--- src/rtl/meter_channel_scheduler_pkg.sv ---
// Shared types, constants and helpers for the meter channel scheduler.
package meter_channel_scheduler_pkg;

  localparam int N_CH      = 4;
  localparam int CH_W      = 2;
  localparam int CLEAR_LEN = 2;
  localparam int SETTLE    = 4;

  localparam logic [31:0]     DWELL_MIN   = 32'd16;
  localparam logic [31:0]     NOSIG_HI    = 32'hFFFF_FFFF;
  localparam logic [31:0]     NOSIG_LO    = 32'h0000_0000;
  // Down-counter reload values: a phase of L cycles counts L-1 .. 0
  localparam logic [31:0]     CLEAR_LOAD  = 32'(CLEAR_LEN - 1);
  localparam logic [31:0]     SETTLE_LOAD = 32'(SETTLE - 1);
  // Highest channel index: picking "above" it yields the lowest set bit
  localparam logic [CH_W-1:0] CH_TOP      = CH_W'(N_CH - 1);

  typedef enum logic [2:0] {
    ST_IDLE    = 3'd0,
    ST_CLEAR   = 3'd1,
    ST_SETTLE  = 3'd2,
    ST_DWELL   = 3'd3,
    ST_CAPTURE = 3'd4
  } state_e;

  // Measurement window length with the lower clamp applied
  function automatic logic [31:0] clamp_dwell(input logic [31:0] d);
    return (d < DWELL_MIN) ? DWELL_MIN : d;
  endfunction

  // A stuck-low or saturated period means no toggling input was seen
  function automatic logic is_nosignal(input logic [31:0] p);
    return (p == NOSIG_LO) || (p == NOSIG_HI);
  endfunction

endpackage

--- src/rtl/meter_channel_scheduler_if.sv ---
// Control, meter and result signals of the meter channel scheduler.
// master = scheduler side, slave = surrounding logic (mux, meter, consumer).
interface meter_channel_scheduler_if;
  import meter_channel_scheduler_pkg::*;

  logic            enable;
  logic            single_shot;
  logic [N_CH-1:0] chan_mask;
  logic [31:0]     dwell_cycles;
  logic [31:0]     meter_period;
  logic [31:0]     meter_duty;
  logic [CH_W-1:0] meter_sel;
  logic            meter_clear;
  logic            res_valid;
  logic [CH_W-1:0] res_chan;
  logic [31:0]     res_period;
  logic [31:0]     res_duty;
  logic            res_nosignal;
  logic            busy;
  logic            pass_done;

  modport master (
    input  enable, single_shot, chan_mask, dwell_cycles, meter_period, meter_duty,
    output meter_sel, meter_clear, res_valid, res_chan, res_period, res_duty,
           res_nosignal, busy, pass_done
  );

  modport slave (
    output enable, single_shot, chan_mask, dwell_cycles, meter_period, meter_duty,
    input  meter_sel, meter_clear, res_valid, res_chan, res_period, res_duty,
           res_nosignal, busy, pass_done
  );

endinterface

--- src/rtl/meter_channel_scheduler_rr_pick.sv ---
// meter_rr_pick: combinational round-robin picker. Returns the first set
// mask bit strictly above cur; if none, the lowest set bit with wrapped=1.
// none=1 when the mask is empty.
module meter_rr_pick
  import meter_channel_scheduler_pkg::*;
(
  input  logic [N_CH-1:0] mask,
  input  logic [CH_W-1:0] cur,
  output logic [CH_W-1:0] next_ch,
  output logic            wrapped,
  output logic            none
);

  logic [CH_W-1:0] above_s;
  logic [CH_W-1:0] lowest_s;
  logic            has_above_s;
  logic            has_any_s;

  // Descending scan: the last hit is the lowest qualifying index
  always_comb begin
    above_s     = {CH_W{1'b0}};
    lowest_s    = {CH_W{1'b0}};
    has_above_s = 1'b0;
    has_any_s   = 1'b0;
    for (int i = N_CH - 1; i >= 0; i--) begin
      if (mask[i]) begin
        lowest_s  = CH_W'(i);
        has_any_s = 1'b1;
        if (i > int'(cur)) begin
          above_s     = CH_W'(i);
          has_above_s = 1'b1;
        end else begin
          has_above_s = has_above_s;
        end
      end else begin
        has_any_s = has_any_s;
      end
    end
  end

  // Select between the upward hit and the wrap-around candidate
  always_comb begin
    if (has_above_s) begin
      next_ch = above_s;
      wrapped = 1'b0;
    end else begin
      next_ch = lowest_s;
      wrapped = has_any_s;
    end
    none = ~has_any_s;
  end

endmodule

--- src/rtl/meter_channel_scheduler.sv ---
// meter_channel_scheduler: time-shares one duration meter across N_CH inputs.
// Per channel: route input, clear meter, settle, dwell, capture result.
module meter_channel_scheduler
  import meter_channel_scheduler_pkg::*;
(
  input logic                        clock,
  input logic                        reset_n,
  meter_channel_scheduler_if.master  bus
);

  state_e          state_r;
  logic [31:0]     cnt_r;
  logic [CH_W-1:0] next_ch_r;
  logic            stop_r;
  logic            disarm_r;
  logic            armed_r;

  logic [CH_W-1:0] cur_s;
  logic [CH_W-1:0] rr_next_s;
  logic            rr_wrapped_s;
  logic            rr_none_s;

  // In IDLE search from the top so the picker returns the lowest set bit
  always_comb begin
    if (state_r == ST_IDLE) begin
      cur_s = CH_TOP;
    end else begin
      cur_s = bus.meter_sel;
    end
  end

  meter_rr_pick u_rr_pick (
    .mask    (bus.chan_mask),
    .cur     (cur_s),
    .next_ch (rr_next_s),
    .wrapped (rr_wrapped_s),
    .none    (rr_none_s)
  );

  // Scheduler FSM, shared phase down-counter and registered outputs.
  // The next-channel pick is taken on the DWELL->CAPTURE edge so that
  // pass_done can be a registered pulse aligned with res_valid.
  always_ff @(posedge clock) begin
    if (!reset_n) begin
      state_r          <= ST_IDLE;
      cnt_r            <= 32'd0;
      next_ch_r        <= {CH_W{1'b0}};
      stop_r           <= 1'b0;
      disarm_r         <= 1'b0;
      armed_r          <= 1'b1;
      bus.meter_sel    <= {CH_W{1'b0}};
      bus.meter_clear  <= 1'b0;
      bus.res_valid    <= 1'b0;
      bus.res_chan     <= {CH_W{1'b0}};
      bus.res_period   <= 32'd0;
      bus.res_duty     <= 32'd0;
      bus.res_nosignal <= 1'b0;
      bus.busy         <= 1'b0;
      bus.pass_done    <= 1'b0;
    end else begin
      bus.res_valid <= 1'b0;
      bus.pass_done <= 1'b0;
      if (!bus.enable) begin
        // Abort anywhere; results stay held, a single-shot run is re-armed
        state_r         <= ST_IDLE;
        cnt_r           <= 32'd0;
        armed_r         <= 1'b1;
        bus.meter_clear <= 1'b0;
        bus.busy        <= 1'b0;
      end else begin
        case (state_r)
          ST_IDLE: begin
            if (armed_r && !rr_none_s) begin
              state_r         <= ST_CLEAR;
              cnt_r           <= CLEAR_LOAD;
              bus.meter_sel   <= rr_next_s;
              bus.meter_clear <= 1'b1;
              bus.busy        <= 1'b1;
            end
          end
          ST_CLEAR: begin
            if (cnt_r == 32'd0) begin
              state_r         <= ST_SETTLE;
              cnt_r           <= SETTLE_LOAD;
              bus.meter_clear <= 1'b0;
            end else begin
              cnt_r <= cnt_r - 32'd1;
            end
          end
          ST_SETTLE: begin
            if (cnt_r == 32'd0) begin
              state_r <= ST_DWELL;
              cnt_r   <= clamp_dwell(bus.dwell_cycles) - 32'd1;
            end else begin
              cnt_r <= cnt_r - 32'd1;
            end
          end
          ST_DWELL: begin
            if (cnt_r == 32'd0) begin
              state_r          <= ST_CAPTURE;
              bus.res_valid    <= 1'b1;
              bus.res_chan     <= bus.meter_sel;
              bus.res_period   <= bus.meter_period;
              bus.res_duty     <= bus.meter_duty;
              bus.res_nosignal <= is_nosignal(bus.meter_period);
              bus.pass_done    <= rr_wrapped_s | rr_none_s;
              next_ch_r        <= rr_next_s;
              stop_r           <= rr_none_s | (rr_wrapped_s & bus.single_shot);
              disarm_r         <= rr_wrapped_s & bus.single_shot;
            end else begin
              cnt_r <= cnt_r - 32'd1;
            end
          end
          ST_CAPTURE: begin
            if (stop_r) begin
              state_r  <= ST_IDLE;
              bus.busy <= 1'b0;
              if (disarm_r) begin
                armed_r <= 1'b0;
              end
            end else begin
              state_r         <= ST_CLEAR;
              cnt_r           <= CLEAR_LOAD;
              bus.meter_sel   <= next_ch_r;
              bus.meter_clear <= 1'b1;
            end
          end
          default: begin
            state_r         <= ST_IDLE;
            bus.meter_clear <= 1'b0;
            bus.busy        <= 1'b0;
          end
        endcase
      end
    end
  end

endmodule

--- src/flat_wrapper.sv ---
// flat-port wrapper written by rule: the top's interface ports become plain ports
module meter_channel_scheduler_flat import meter_channel_scheduler_pkg::*;
  (clock, reset_n, bus_enable, bus_single_shot, bus_chan_mask, bus_dwell_cycles, bus_meter_period, bus_meter_duty, bus_meter_sel, bus_meter_clear, bus_res_valid, bus_res_chan, bus_res_period, bus_res_duty, bus_res_nosignal, bus_busy, bus_pass_done);
  meter_channel_scheduler_if bus_i ();
  input logic clock;
  input logic reset_n;
  input wire logic [$bits(bus_i.enable)-1:0] bus_enable;
  input wire logic [$bits(bus_i.single_shot)-1:0] bus_single_shot;
  input wire logic [$bits(bus_i.chan_mask)-1:0] bus_chan_mask;
  input wire logic [$bits(bus_i.dwell_cycles)-1:0] bus_dwell_cycles;
  input wire logic [$bits(bus_i.meter_period)-1:0] bus_meter_period;
  input wire logic [$bits(bus_i.meter_duty)-1:0] bus_meter_duty;
  output wire logic [$bits(bus_i.meter_sel)-1:0] bus_meter_sel;
  output wire logic [$bits(bus_i.meter_clear)-1:0] bus_meter_clear;
  output wire logic [$bits(bus_i.res_valid)-1:0] bus_res_valid;
  output wire logic [$bits(bus_i.res_chan)-1:0] bus_res_chan;
  output wire logic [$bits(bus_i.res_period)-1:0] bus_res_period;
  output wire logic [$bits(bus_i.res_duty)-1:0] bus_res_duty;
  output wire logic [$bits(bus_i.res_nosignal)-1:0] bus_res_nosignal;
  output wire logic [$bits(bus_i.busy)-1:0] bus_busy;
  output wire logic [$bits(bus_i.pass_done)-1:0] bus_pass_done;
  assign bus_i.enable = bus_enable;
  assign bus_i.single_shot = bus_single_shot;
  assign bus_i.chan_mask = bus_chan_mask;
  assign bus_i.dwell_cycles = bus_dwell_cycles;
  assign bus_i.meter_period = bus_meter_period;
  assign bus_i.meter_duty = bus_meter_duty;
  assign bus_meter_sel = bus_i.meter_sel;
  assign bus_meter_clear = bus_i.meter_clear;
  assign bus_res_valid = bus_i.res_valid;
  assign bus_res_chan = bus_i.res_chan;
  assign bus_res_period = bus_i.res_period;
  assign bus_res_duty = bus_i.res_duty;
  assign bus_res_nosignal = bus_i.res_nosignal;
  assign bus_busy = bus_i.busy;
  assign bus_pass_done = bus_i.pass_done;
  meter_channel_scheduler u_core (.clock(clock), .reset_n(reset_n), .bus(bus_i));
endmodule
--- config.mk ---
export PLATFORM = asap7
export DESIGN_NAME = meter_channel_scheduler_flat
export DESIGN_NICKNAME = d
export VERILOG_FILES = /design/src/rtl/meter_channel_scheduler_pkg.sv /design/src/rtl/meter_channel_scheduler_if.sv /design/src/rtl/meter_channel_scheduler_rr_pick.sv /design/src/rtl/meter_channel_scheduler.sv /design/src/flat_wrapper.sv
export SDC_FILE = /design/constraint.sdc
export NUM_CORES = 1
export LEC_CHECK = 0
export BUFFER_PORTS_ARGS = -buffer_cell BUFx2_ASAP7_75t_R
export CORE_ASPECT_RATIO = 0.5
export CORE_UTILIZATION = 55
export CORNER = TC
export DETAILED_ROUTE_END_ITERATION = 7
export PLACE_DENSITY = 0.82
export SETUP_SLACK_MARGIN = 15.0
export SYNTH_ARGS = -nofsm -noshare
export SYNTH_HDL_FRONTEND = slang
export SYNTH_SLANG_ARGS = --single-unit
--- constraint.sdc ---
# times in ps, capacitances in fF
create_clock -name clock -period 380 [get_ports clock]
set_input_delay 76 -clock clock [delete_from_list [all_inputs] [get_ports clock]]
set_output_delay 76 -clock clock [all_outputs]
set_load 1 [all_outputs]
==> flow_summary.toml, run 1 <==
[worst_setup_path]
cp_data_arrival_time_ps = 432
reg2reg_to = "u_core.cnt_r[30]$_SDFFE_PN0P_"
crit_type = "flip-flop to flip-flop"
r2r_cells = 8
path_common_cell = "AND4x1"
cp_slowest_cell = "DFFHQNx1"
max_stage_delay_ps = 63
cp.required_ps = 454
worst-path-max-fanout = 8
rr_startpoint = "u_core.cnt_r[6]$_SDFFE_PN0P_"
cp-end-kind = "flip-flop"
worstPathCellList = "AND4x1 -> AND4x1 -> BUFx6f -> AND2x2 -> AND5x1 -> XNOR2x2 -> AO221x1 -> OA211x2"
setup.worst_path.start_class = "flip-flop"
regToRegSetupSlack_ps = 22

[timing]
finalSetupViolations = 0
grt_setup_unrepaired = "no"
max_freq_mhz = 2794
hold_ws_ps = 26.28
period_minus_slack_ps = 358.0
slew_violations = 0
finalClockSkew_ps = 5.531
hold_viol = 0
maxSlewHeadroom_pct = 64.71
worstMarginPinSlew_ps = 112.9
fin_setup_tns_ps = 0
min_period_over_period_pct = 94.20

[synth]
synth.cell_area_um2 = 93.76
syn_nets = 863
synth_top_area_cell = "DFFHQNx1"
yosysMostFrequentCell = "DFFHQNx1"
ys.flop_type = "DFFHQNx1"
postSynth.asyncResetShare_pct = 0
yosysTopAreaCellShare_pct = 35.14
syn_inst = 759
ys_warn_count = 1
synthTopCellsByArea = "DFFHQNx1, OA211x2, OR2x2"
synth.yosys.seq_area_share_pct = 35.14
synthTopCellsByCount = "DFFHQNx1, INVx1, OA211x2, OR2x2, AO21x1"
synth_area_per_cell_um2 = 0.1235
yosysUniqueCellTypes = 38
ys_seq_elements = 113

[global_routing]
grt-ovfl-total = 0
grt_pass1_vias = 7427
grt_pass1_wl_um = 3538
grtUsageTotal_pct = 11.82
grt_max_degree = 54

[clocking]
cts_root_buf = "BUFx4"
clk_path_buf_depth = 2
clk_latency_ps = 82
cts_tree = "done"
cts_buffers = 17
clk_pin_slew_ps = 16
htreeDepth = 4
clock-sinks = 113

[power_and_ir_drop]
power_frac_comb_pct = 29.0
pwr-share-clk_pct = 40.2
powerDensity_nw_per_um2 = 10460
p_int_uw = 875.5
p_seq_share_pct = 30.8
ir_drop_mv = 4.301
switchingPower_uw = 361.2
power_leakage_uw = 0.1247
p_sw_share_pct = 29.21

[detailed_routing]
via_count = 8005
drc = 0
wl_um = 2223
avgRoutedWirePerCell_um = 2.115
firstDrtPassIters = 4
drt_iter0_markers = 283
via_per_inst = 7.617
ant_nets = 0

[die]
ios = 177
die_y_um = 11.23
start_util_pct = 57.15
core.rowCount = 33
die_area_um2 = 229.9
coreArea_um2 = 164.1
fp.dieW_um = 20.47

[hold_path]
hp-class = "input port to flip-flop"
min_from = "bus_meter_duty[30]"
min_to = "u_core.bus.res_duty[30]$_SDFFE_PN0P_"
min_path_cells = 2

[layout]
drive_gt1_share_pct = 51.88
diodes = 0
nets = 1076
syn2layout_area_growth_pct = 26.16

[placed_design]
place_congestion = 0.5741
dp_hpwl_um = 1635
numPortBuffers = 176

[run]
drv_cap = 0

[outcome]
outcome = "completed"
-- power by group through the flow --
stage               Combinational, uW  Sequential [uW]  Clock (uW)
floorplan                         261              394           0
global placement                  337              392           0
detailed placement                341              392           0
CTS                               353              381         500
global route                      373              381         513
finish                            359              381         497
-- layout by cell type (no fill, tap or decap), types with 20 or more instances in the layout --
cell type,n
OR2x2,70
OR4x1,25
BUFx3,51
XNOR2x2,23
DFFHQNx1,113
OA211x2,85
AO21x1,44
NAND2x1,20
BUFx2,176
AND4x1,22
AND3x1,24
OA21x2,22
INVx1,108
AND2x2,23
OR3x1,23
-- state kept, by name, summed over array words and instances (netlist names), 2 cells and up --
signal,count
u_core.bus.res_duty,32
u_core.state_r,3
u_core.bus.res_chan,2
u_core.bus.res_period,32
u_core.bus.meter_sel,2
u_core.cnt_r,32
u_core.next_ch_r,2
-- cells by family after synthesis --
family | share of synthesized area [%]
AND/OR/NAND/NOR | 26.93
AO/OA/AOI/OAI | 24.27
buffers and inverters | 8.661
flip-flops | 35.14
XOR/XNOR | 4.991
-- worst max-delay path: cells and delay by family (launching register included) --
kind	cells	cell delay (ps)
compound gates	2	61
xor+xnor	1	37
buf+inv	1	27
flops	1	63
simple gates	4	159
-- routing by layer --
metal	global-route usage, %	routed length [um]	vias up
M1	-	-	3141
M3	22.51	1001	604
M4	3.217	295	114
M2	28.28	824	4146
M6	0	0	0
M5	3.838	101	0
M7	0	0	-
-- worst max path at each step --
stage                                              from                                     to  cells after the start
final                      u_core.cnt_r[6]$_SDFFE_PN0P_          u_core.cnt_r[30]$_SDFFE_PN0P_                      8
after global routing      u_core.cnt_r[21]$_SDFFE_PN0P_  u_core.bus.res_period[8]$_SDFFE_PN0P_                      8
after CTS                  u_core.cnt_r[0]$_SDFFE_PN0P_  u_core.bus.res_period[3]$_SDFFE_PN0P_                      8
after detailed placement           bus_dwell_cycles[13]          u_core.cnt_r[13]$_SDFFE_PN0P_                      9
after global placement              bus_dwell_cycles[7]          u_core.cnt_r[30]$_SDFFE_PN0P_                      8
after floorplan                     bus_dwell_cycles[5]          u_core.cnt_r[30]$_SDFFE_PN0P_                      7
-- through the flow --
step	total power, uW	std cells	worst slack, ps	instance area, um^2	util [%]
2_1_floorplan	654.3	759	16.11	93.76	-
3_5_place_dp	732.9	1009	2.547	110.2	67.16
6_report	1237	1051	22.04	118.3	72.10
3_3_place_gp	729.6	1009	5.789	110.2	67.16
5_1_grt	1267	1051	16.98	118.3	72.10
4_1_cts	1234	1047	15.06	117.9	71.85
-- what timing repair did --
action / in CTS / in global routing
gates resized for setup: 0 / 4
pin swaps: 1 / 0
hold endpoints to repair: 0 / 0
setup buffers: 6 / 4
endpoints found under the setup margin: 11 / 44
hold buffers: 0 / 0
-- cell type report --
type | instances | area, um^2
Clock buffer | 22 | 5.234
Clock inverter | 10 | 1.808
Fill cell | 845 | 45.78
Inverter | 109 | 4.782
Multi-Input combinational cell | 493 | 52.72
Sequential cell | 113 | 32.95
Tap cell | 66 | 1.925
Timing Repair Buffer | 238 | 18.87
No activity file was read; power rests on OpenSTA's default activity.
==> inputs of run 2 (changes only) <==
--- a/config.mk
+++ b/config.mk
@@ -6,11 +6,12 @@
 export NUM_CORES = 1
 export LEC_CHECK = 0
 export BUFFER_PORTS_ARGS = -buffer_cell BUFx2_ASAP7_75t_R
+export CAP_MARGIN = 40
 export CORE_ASPECT_RATIO = 0.5
-export CORE_UTILIZATION = 55
+export CORE_UTILIZATION = 35
 export CORNER = TC
+export CTS_BUF_LIST = BUFx4_ASAP7_75t_R BUFx8_ASAP7_75t_R BUFx16f_ASAP7_75t_R
 export DETAILED_ROUTE_END_ITERATION = 7
-export PLACE_DENSITY = 0.82
 export SETUP_SLACK_MARGIN = 15.0
 export SYNTH_ARGS = -nofsm -noshare
 export SYNTH_HDL_FRONTEND = slang
==> flow_summary.toml, run 2 (same netlist as run 1, synthesis figures left out) <==
[power_and_ir_drop]
power_leakage_uw = 0.1250
power_frac_comb_pct = 27.2
pwr-share-clk_pct = 42.6
p_sw_share_pct = 27.67
p_int_uw = 922.2
ir_drop_mv = 4.264
p_seq_share_pct = 30.2
power_uw = 1275
powerDensity_nw_per_um2 = 10760
switchingPower_uw = 352.9

[layout]
reg.largest.list = "u_core.bus.res_duty: 32 flops, u_core.bus.res_period: 32 flops, u_core.cnt_r: 32 flops"
final_util_pct = 45.20
n_fill_cell = 1303
nets = 1069
drive_gt1_share_pct = 51.74
diodes = 0
final_common_cell = "BUFx2"
syn2layout_area_growth_pct = 26.34
layout_common_cells = "BUFx2, DFFHQNx1, INVx1, OA211x2, OR2x2"

[clocking]
htreeDepth = 4
cts_tree = "done"
clk_pin_slew_ps = 12
clk_latency_ps = 79
cts_root_buf = "BUFx8"
clock-sinks = 113
cts_hold_buf = 0
clk_path_buf_depth = 2
cts_buffers = 17

[global_routing]
grt-ovfl-total = 0
grt_pass1_wl_um = 3675
grtUsageTotal_pct = 8.393
grt_max_degree = 57
grt_pass1_vias = 7407

[run]
drv_cap = 0

[worst_setup_path]
r2r_cells = 8
cp_data_arrival_time_ps = 427
reg2reg_to = "u_core.cnt_r[18]$_SDFFE_PN0P_"
cp.required_ps = 451
setup.worst_path.start_class = "flip-flop"
cp-end-kind = "flip-flop"
regToRegSetupSlack_ps = 23
worst-path-max-fanout = 22
crit_type = "flip-flop to flip-flop"
rr_startpoint = "u_core.cnt_r[10]$_SDFFE_PN0P_"

[die]
die_y_um = 13.57
fp.dieW_um = 25.15
start_util_pct = 35.78
coreArea_um2 = 262.1
die_area_um2 = 341.3
core.rowCount = 42
ios = 177

[hold_path]
min_path_cells = 2
min_from = "bus_meter_duty[29]"
hp-class = "input port to flip-flop"
min_to = "u_core.bus.res_duty[29]$_SDFFE_PN0P_"

[timing]
min_period_over_period_pct = 93.89
hold_ws_ps = 32.31
grt_setup_unrepaired = "no"
maxSlewHeadroom_pct = 62.20
slew_violations = 0
worstMarginPinSlew_ps = 121.0
max_freq_mhz = 2803
fin_setup_tns_ps = 0
finalClockSkew_ps = 7.291
finalSetupViolations = 0
hold_viol = 0
period_minus_slack_ps = 356.8

[detailed_routing]
firstDrtPassIters = 4
via_count = 7912
drt_iter0_markers = 218
wl_um = 2387
ant_nets = 0
avgRoutedWirePerCell_um = 2.248
via_per_inst = 7.450
drc = 0

[placed_design]
place_congestion = 0.5912
numPortBuffers = 176
dp_hpwl_um = 1786

[outcome]
outcome = "completed"
==> run 2: critical path: stages, from the launching register on <==
cell and delay (ps):
DFFHQNx1 63, AND4x2 48, AND4x2 51, AND5x2 51, NOR3x2 22, BUFx6f 29, AND5x1 31, AO21x1 22
OA21x2 23
==> run 2: timing repair <==
action | in CTS | in global routing
hold endpoints to repair | 0 | 0
endpoints found under the setup margin | 13 | 76
gates resized for setup | 1 | 4
pin swaps | 0 | 1
gates cloned | 0 | 0
setup buffers | 0 | 4
==> run 2: worst max path at each step <==
stage                                             start                              endpoint  slack (ps)  cells past startpoint
after floorplan                     bus_dwell_cycles[5]         u_core.cnt_r[30]$_SDFFE_PN0P_          16                      7
after global placement              bus_dwell_cycles[7]         u_core.cnt_r[30]$_SDFFE_PN0P_           5                      8
after detailed placement            bus_dwell_cycles[7]         u_core.cnt_r[30]$_SDFFE_PN0P_           3                      8
after CTS                 u_core.cnt_r[21]$_SDFFE_PN0P_          u_core.cnt_r[5]$_SDFFE_PN0P_          14                      7
after global routing      u_core.cnt_r[25]$_SDFFE_PN0P_  u_core.bus.res_nosignal$_SDFFE_PN0P_          16                      8
final                     u_core.cnt_r[10]$_SDFFE_PN0P_         u_core.cnt_r[18]$_SDFFE_PN0P_          23                      8
==> run 2: final cells by class <==
cell class	count	area (um^2)	share of cell area, %
multi-input cells	493	52.91	44.66
clock buffers	24	6.532	5.514
flip-flops and latches	113	32.95	27.82
well taps	84	2.449	2.068
repair buffers	231	18.25	15.41
inverters	109	4.782	4.037
clock inverters	8	0.5832	0.4923
==> run 2: per-stage QoR <==
step	instances	setup slack (ps)	area [um^2]
after floorplan	759	16.11	93.76
after global placement	1026	4.532	110.8
after detailed placement	1026	3.208	110.8
after CTS	1058	14.16	117.9
after global routing	1062	15.79	118.5
final	1062	23.22	118.5
==> run 2: power by group through the flow <==
stage               clock network, uW  logic, uW  registers (uW)
floorplan                           0        261             394
global placement                    0        338             393
detailed placement                  0        339             393
CTS                               550        341             385
global route                      563        361             385
finish                            543        347             385
==> run 2: per-layer routing <==
metal	wire, um	global-route usage (%)	vias up	share of wire, %
M7	0	0	-	0
M5	144	3.466	0	6.0
M1	-	-	3125	-
M4	213	2.962	137	8.9
M3	1052	15.40	485	44
M2	976	19.39	4165	41
M6	0	0	0	0
==> inputs of run 3 (changes only) <==
--- a/config.mk
+++ b/config.mk
@@ -5,13 +5,14 @@
 export SDC_FILE = /design/constraint.sdc
 export NUM_CORES = 1
 export LEC_CHECK = 0
-export BUFFER_PORTS_ARGS = -buffer_cell BUFx2_ASAP7_75t_R
 export CAP_MARGIN = 40
 export CORE_ASPECT_RATIO = 0.5
-export CORE_UTILIZATION = 35
+export CORE_UTILIZATION = 64
 export CORNER = TC
 export CTS_BUF_LIST = BUFx4_ASAP7_75t_R BUFx8_ASAP7_75t_R BUFx16f_ASAP7_75t_R
 export DETAILED_ROUTE_END_ITERATION = 7
+export DONT_BUFFER_PORTS = 1
+export PLACE_DENSITY = 0.82
 export SETUP_SLACK_MARGIN = 15.0
 export SYNTH_ARGS = -nofsm -noshare
 export SYNTH_HDL_FRONTEND = slang
==> flow_summary.toml, run 3 (same netlist as run 1, synthesis figures left out) <==
[timing]
grt_setup_unrepaired = "yes"
maxSlewHeadroom_pct = 54.37
finalSetupViolations = 0
fin_setup_tns_ps = 0
setup_slack_ps = 18.84
hold_viol = 0
worstMarginPinSlew_ps = 146.0
min_period_over_period_pct = 95.04
max_freq_mhz = 2769
finalClockSkew_ps = 7.302
slew_violations = 0
period_minus_slack_ps = 361.2

[worst_setup_path]
cpLargestDelayFamily = "simple AND/OR/NAND/NOR gates"
max_stage_delay_ps = 66
setup.worst_path.start_class = "flip-flop"
worst-path-max-fanout = 8
cp_data_arrival_time_ps = 456
worst-path-buf-inv = 1
worstPathCellList = "AND3x1 -> AND4x2 -> BUFx3 -> AND2x2 -> AND5x1 -> XNOR2x2 -> AO221x1 -> OA211x2"
crit_type = "flip-flop to flip-flop"
cp-end-kind = "flip-flop"
cp.required_ps = 475
cp_slowest_cell = "DFFHQNx1"

[clocking]
clock-sinks = 113
cts_buffers = 17
htreeDepth = 4
clk_pin_slew_ps = 14
clk_latency_ps = 105
cts_root_buf = "BUFx4"
clk_path_buf_depth = 2
cts_tree = "done"

[layout]
final_common_cell = "DFFHQNx1"
drive_gt1_share_pct = 41.26
layout_common_cells = "DFFHQNx1, INVx1, OA211x2, OR2x2, AO21x1"
syn2layout_area_growth_pct = 12.46
diodes = 0
final_cells = 869
reg.largest.list = "u_core.bus.res_duty: 32 flops, u_core.bus.res_period: 32 flops, u_core.cnt_r: 32 flops"
nets = 898

[detailed_routing]
wl_um = 2150
drt_iter0_markers = 214
ant_nets = 0
via_count = 7362
firstDrtPassIters = 4
avgRoutedWirePerCell_um = 2.474
drc = 0
via_per_inst = 8.472

[outcome]
outcome = "completed"

[run]
drv_cap = 0

[die]
die_area_um2 = 201.9
coreArea_um2 = 142.8
fp.dieW_um = 19.12
die_y_um = 10.56
start_util_pct = 65.65
core.rowCount = 31
ios = 177

[global_routing]
grt-ovfl-total = 0
grtUsageTotal_pct = 12.64
grt_pass1_wl_um = 3272
grt_pass1_vias = 6595
grt_max_degree = 52

[power_and_ir_drop]
ir_drop_mv = 5.565
power_leakage_uw = 0.1085
powerDensity_nw_per_um2 = 11870

[placed_design]
dp.cells = 818
place_ws_ps = 14.68
numPortBuffers = 0
place_congestion = 0.6087
dp_hpwl_um = 1563

[hold_path]
hp-class = "input port to flip-flop"
run 3: changes by cell type in the layout (fill, tap and decap cells not counted), sizes merged:
cell	delta
BUF	-176
INV	+2
CKINVDC	+2
NOR3	+1
run 3: what timing repair did:
item                                   in CTS  in global routing
setup endpoints to repair                   9                 55
pin swaps                                   1                  3
gates cloned                                0                  1
resized for setup                           0                  7
setup buffers                               2                  8
endpoints found under the hold margin      51                  0
hold buffers                                8                  0
run 3: through the flow:
stage                     utilization, %  power [uW]  hold WS, ps  area [um^2]
after floorplan                        -       654.3        63.20        93.76
after global placement             67.33       691.5        65.25        96.17
after detailed placement           67.33       695.0        65.55        96.17
after CTS                          73.13        1244        2.752        104.5
after global routing               73.83        1278        1.304        105.4
final                              73.83        1252        3.465        105.4
run 3: report_power, final:
part | total, uW | internal (uW) | switching [uW]
combinational | 320 | 166 | 155
clock | 549 | 354 | 195
sequential | 383 | 374 | 9.18
run 3: worst paths after layout:
path / startpoint / to / slack [ps] / depth (start not counted)
setup / recovery: u_core.cnt_r[1]$_SDFFE_PN0P_ / u_core.cnt_r[30]$_SDFFE_PN0P_ / 19 / 8
hold / removal: reset_n / u_core.cnt_r[25]$_SDFFE_PN0P_ / 3 / 2
setup reg to reg: u_core.cnt_r[1]$_SDFFE_PN0P_ / u_core.cnt_r[30]$_SDFFE_PN0P_ / 19 / 8
hold reg to reg: u_core.cnt_r[28]$_SDFFE_PN0P_ / u_core.cnt_r[28]$_SDFFE_PN0P_ / 67 / 2
run 3: routing by layer:
metal	GRT usage, %	up-vias	wire [um]
M1	-	2785	-
M2	28.03	3767	751
M3	23.94	699	941
M4	6.294	111	351
M5	3.546	0	105
M6	0	0	0
M7	0	-	0
run 3: area by class of cell:
cell class / instances / area (um^2)
clock inverter: 12 / 1.545
timing repair buffer: 59 / 5.482
tap: 62 / 1.808
clock buffer: 20 / 5.978
multi-input combinational: 494 / 52.90
inverter: 109 / 4.782
sequential: 113 / 32.95
fill: 728 / 37.38
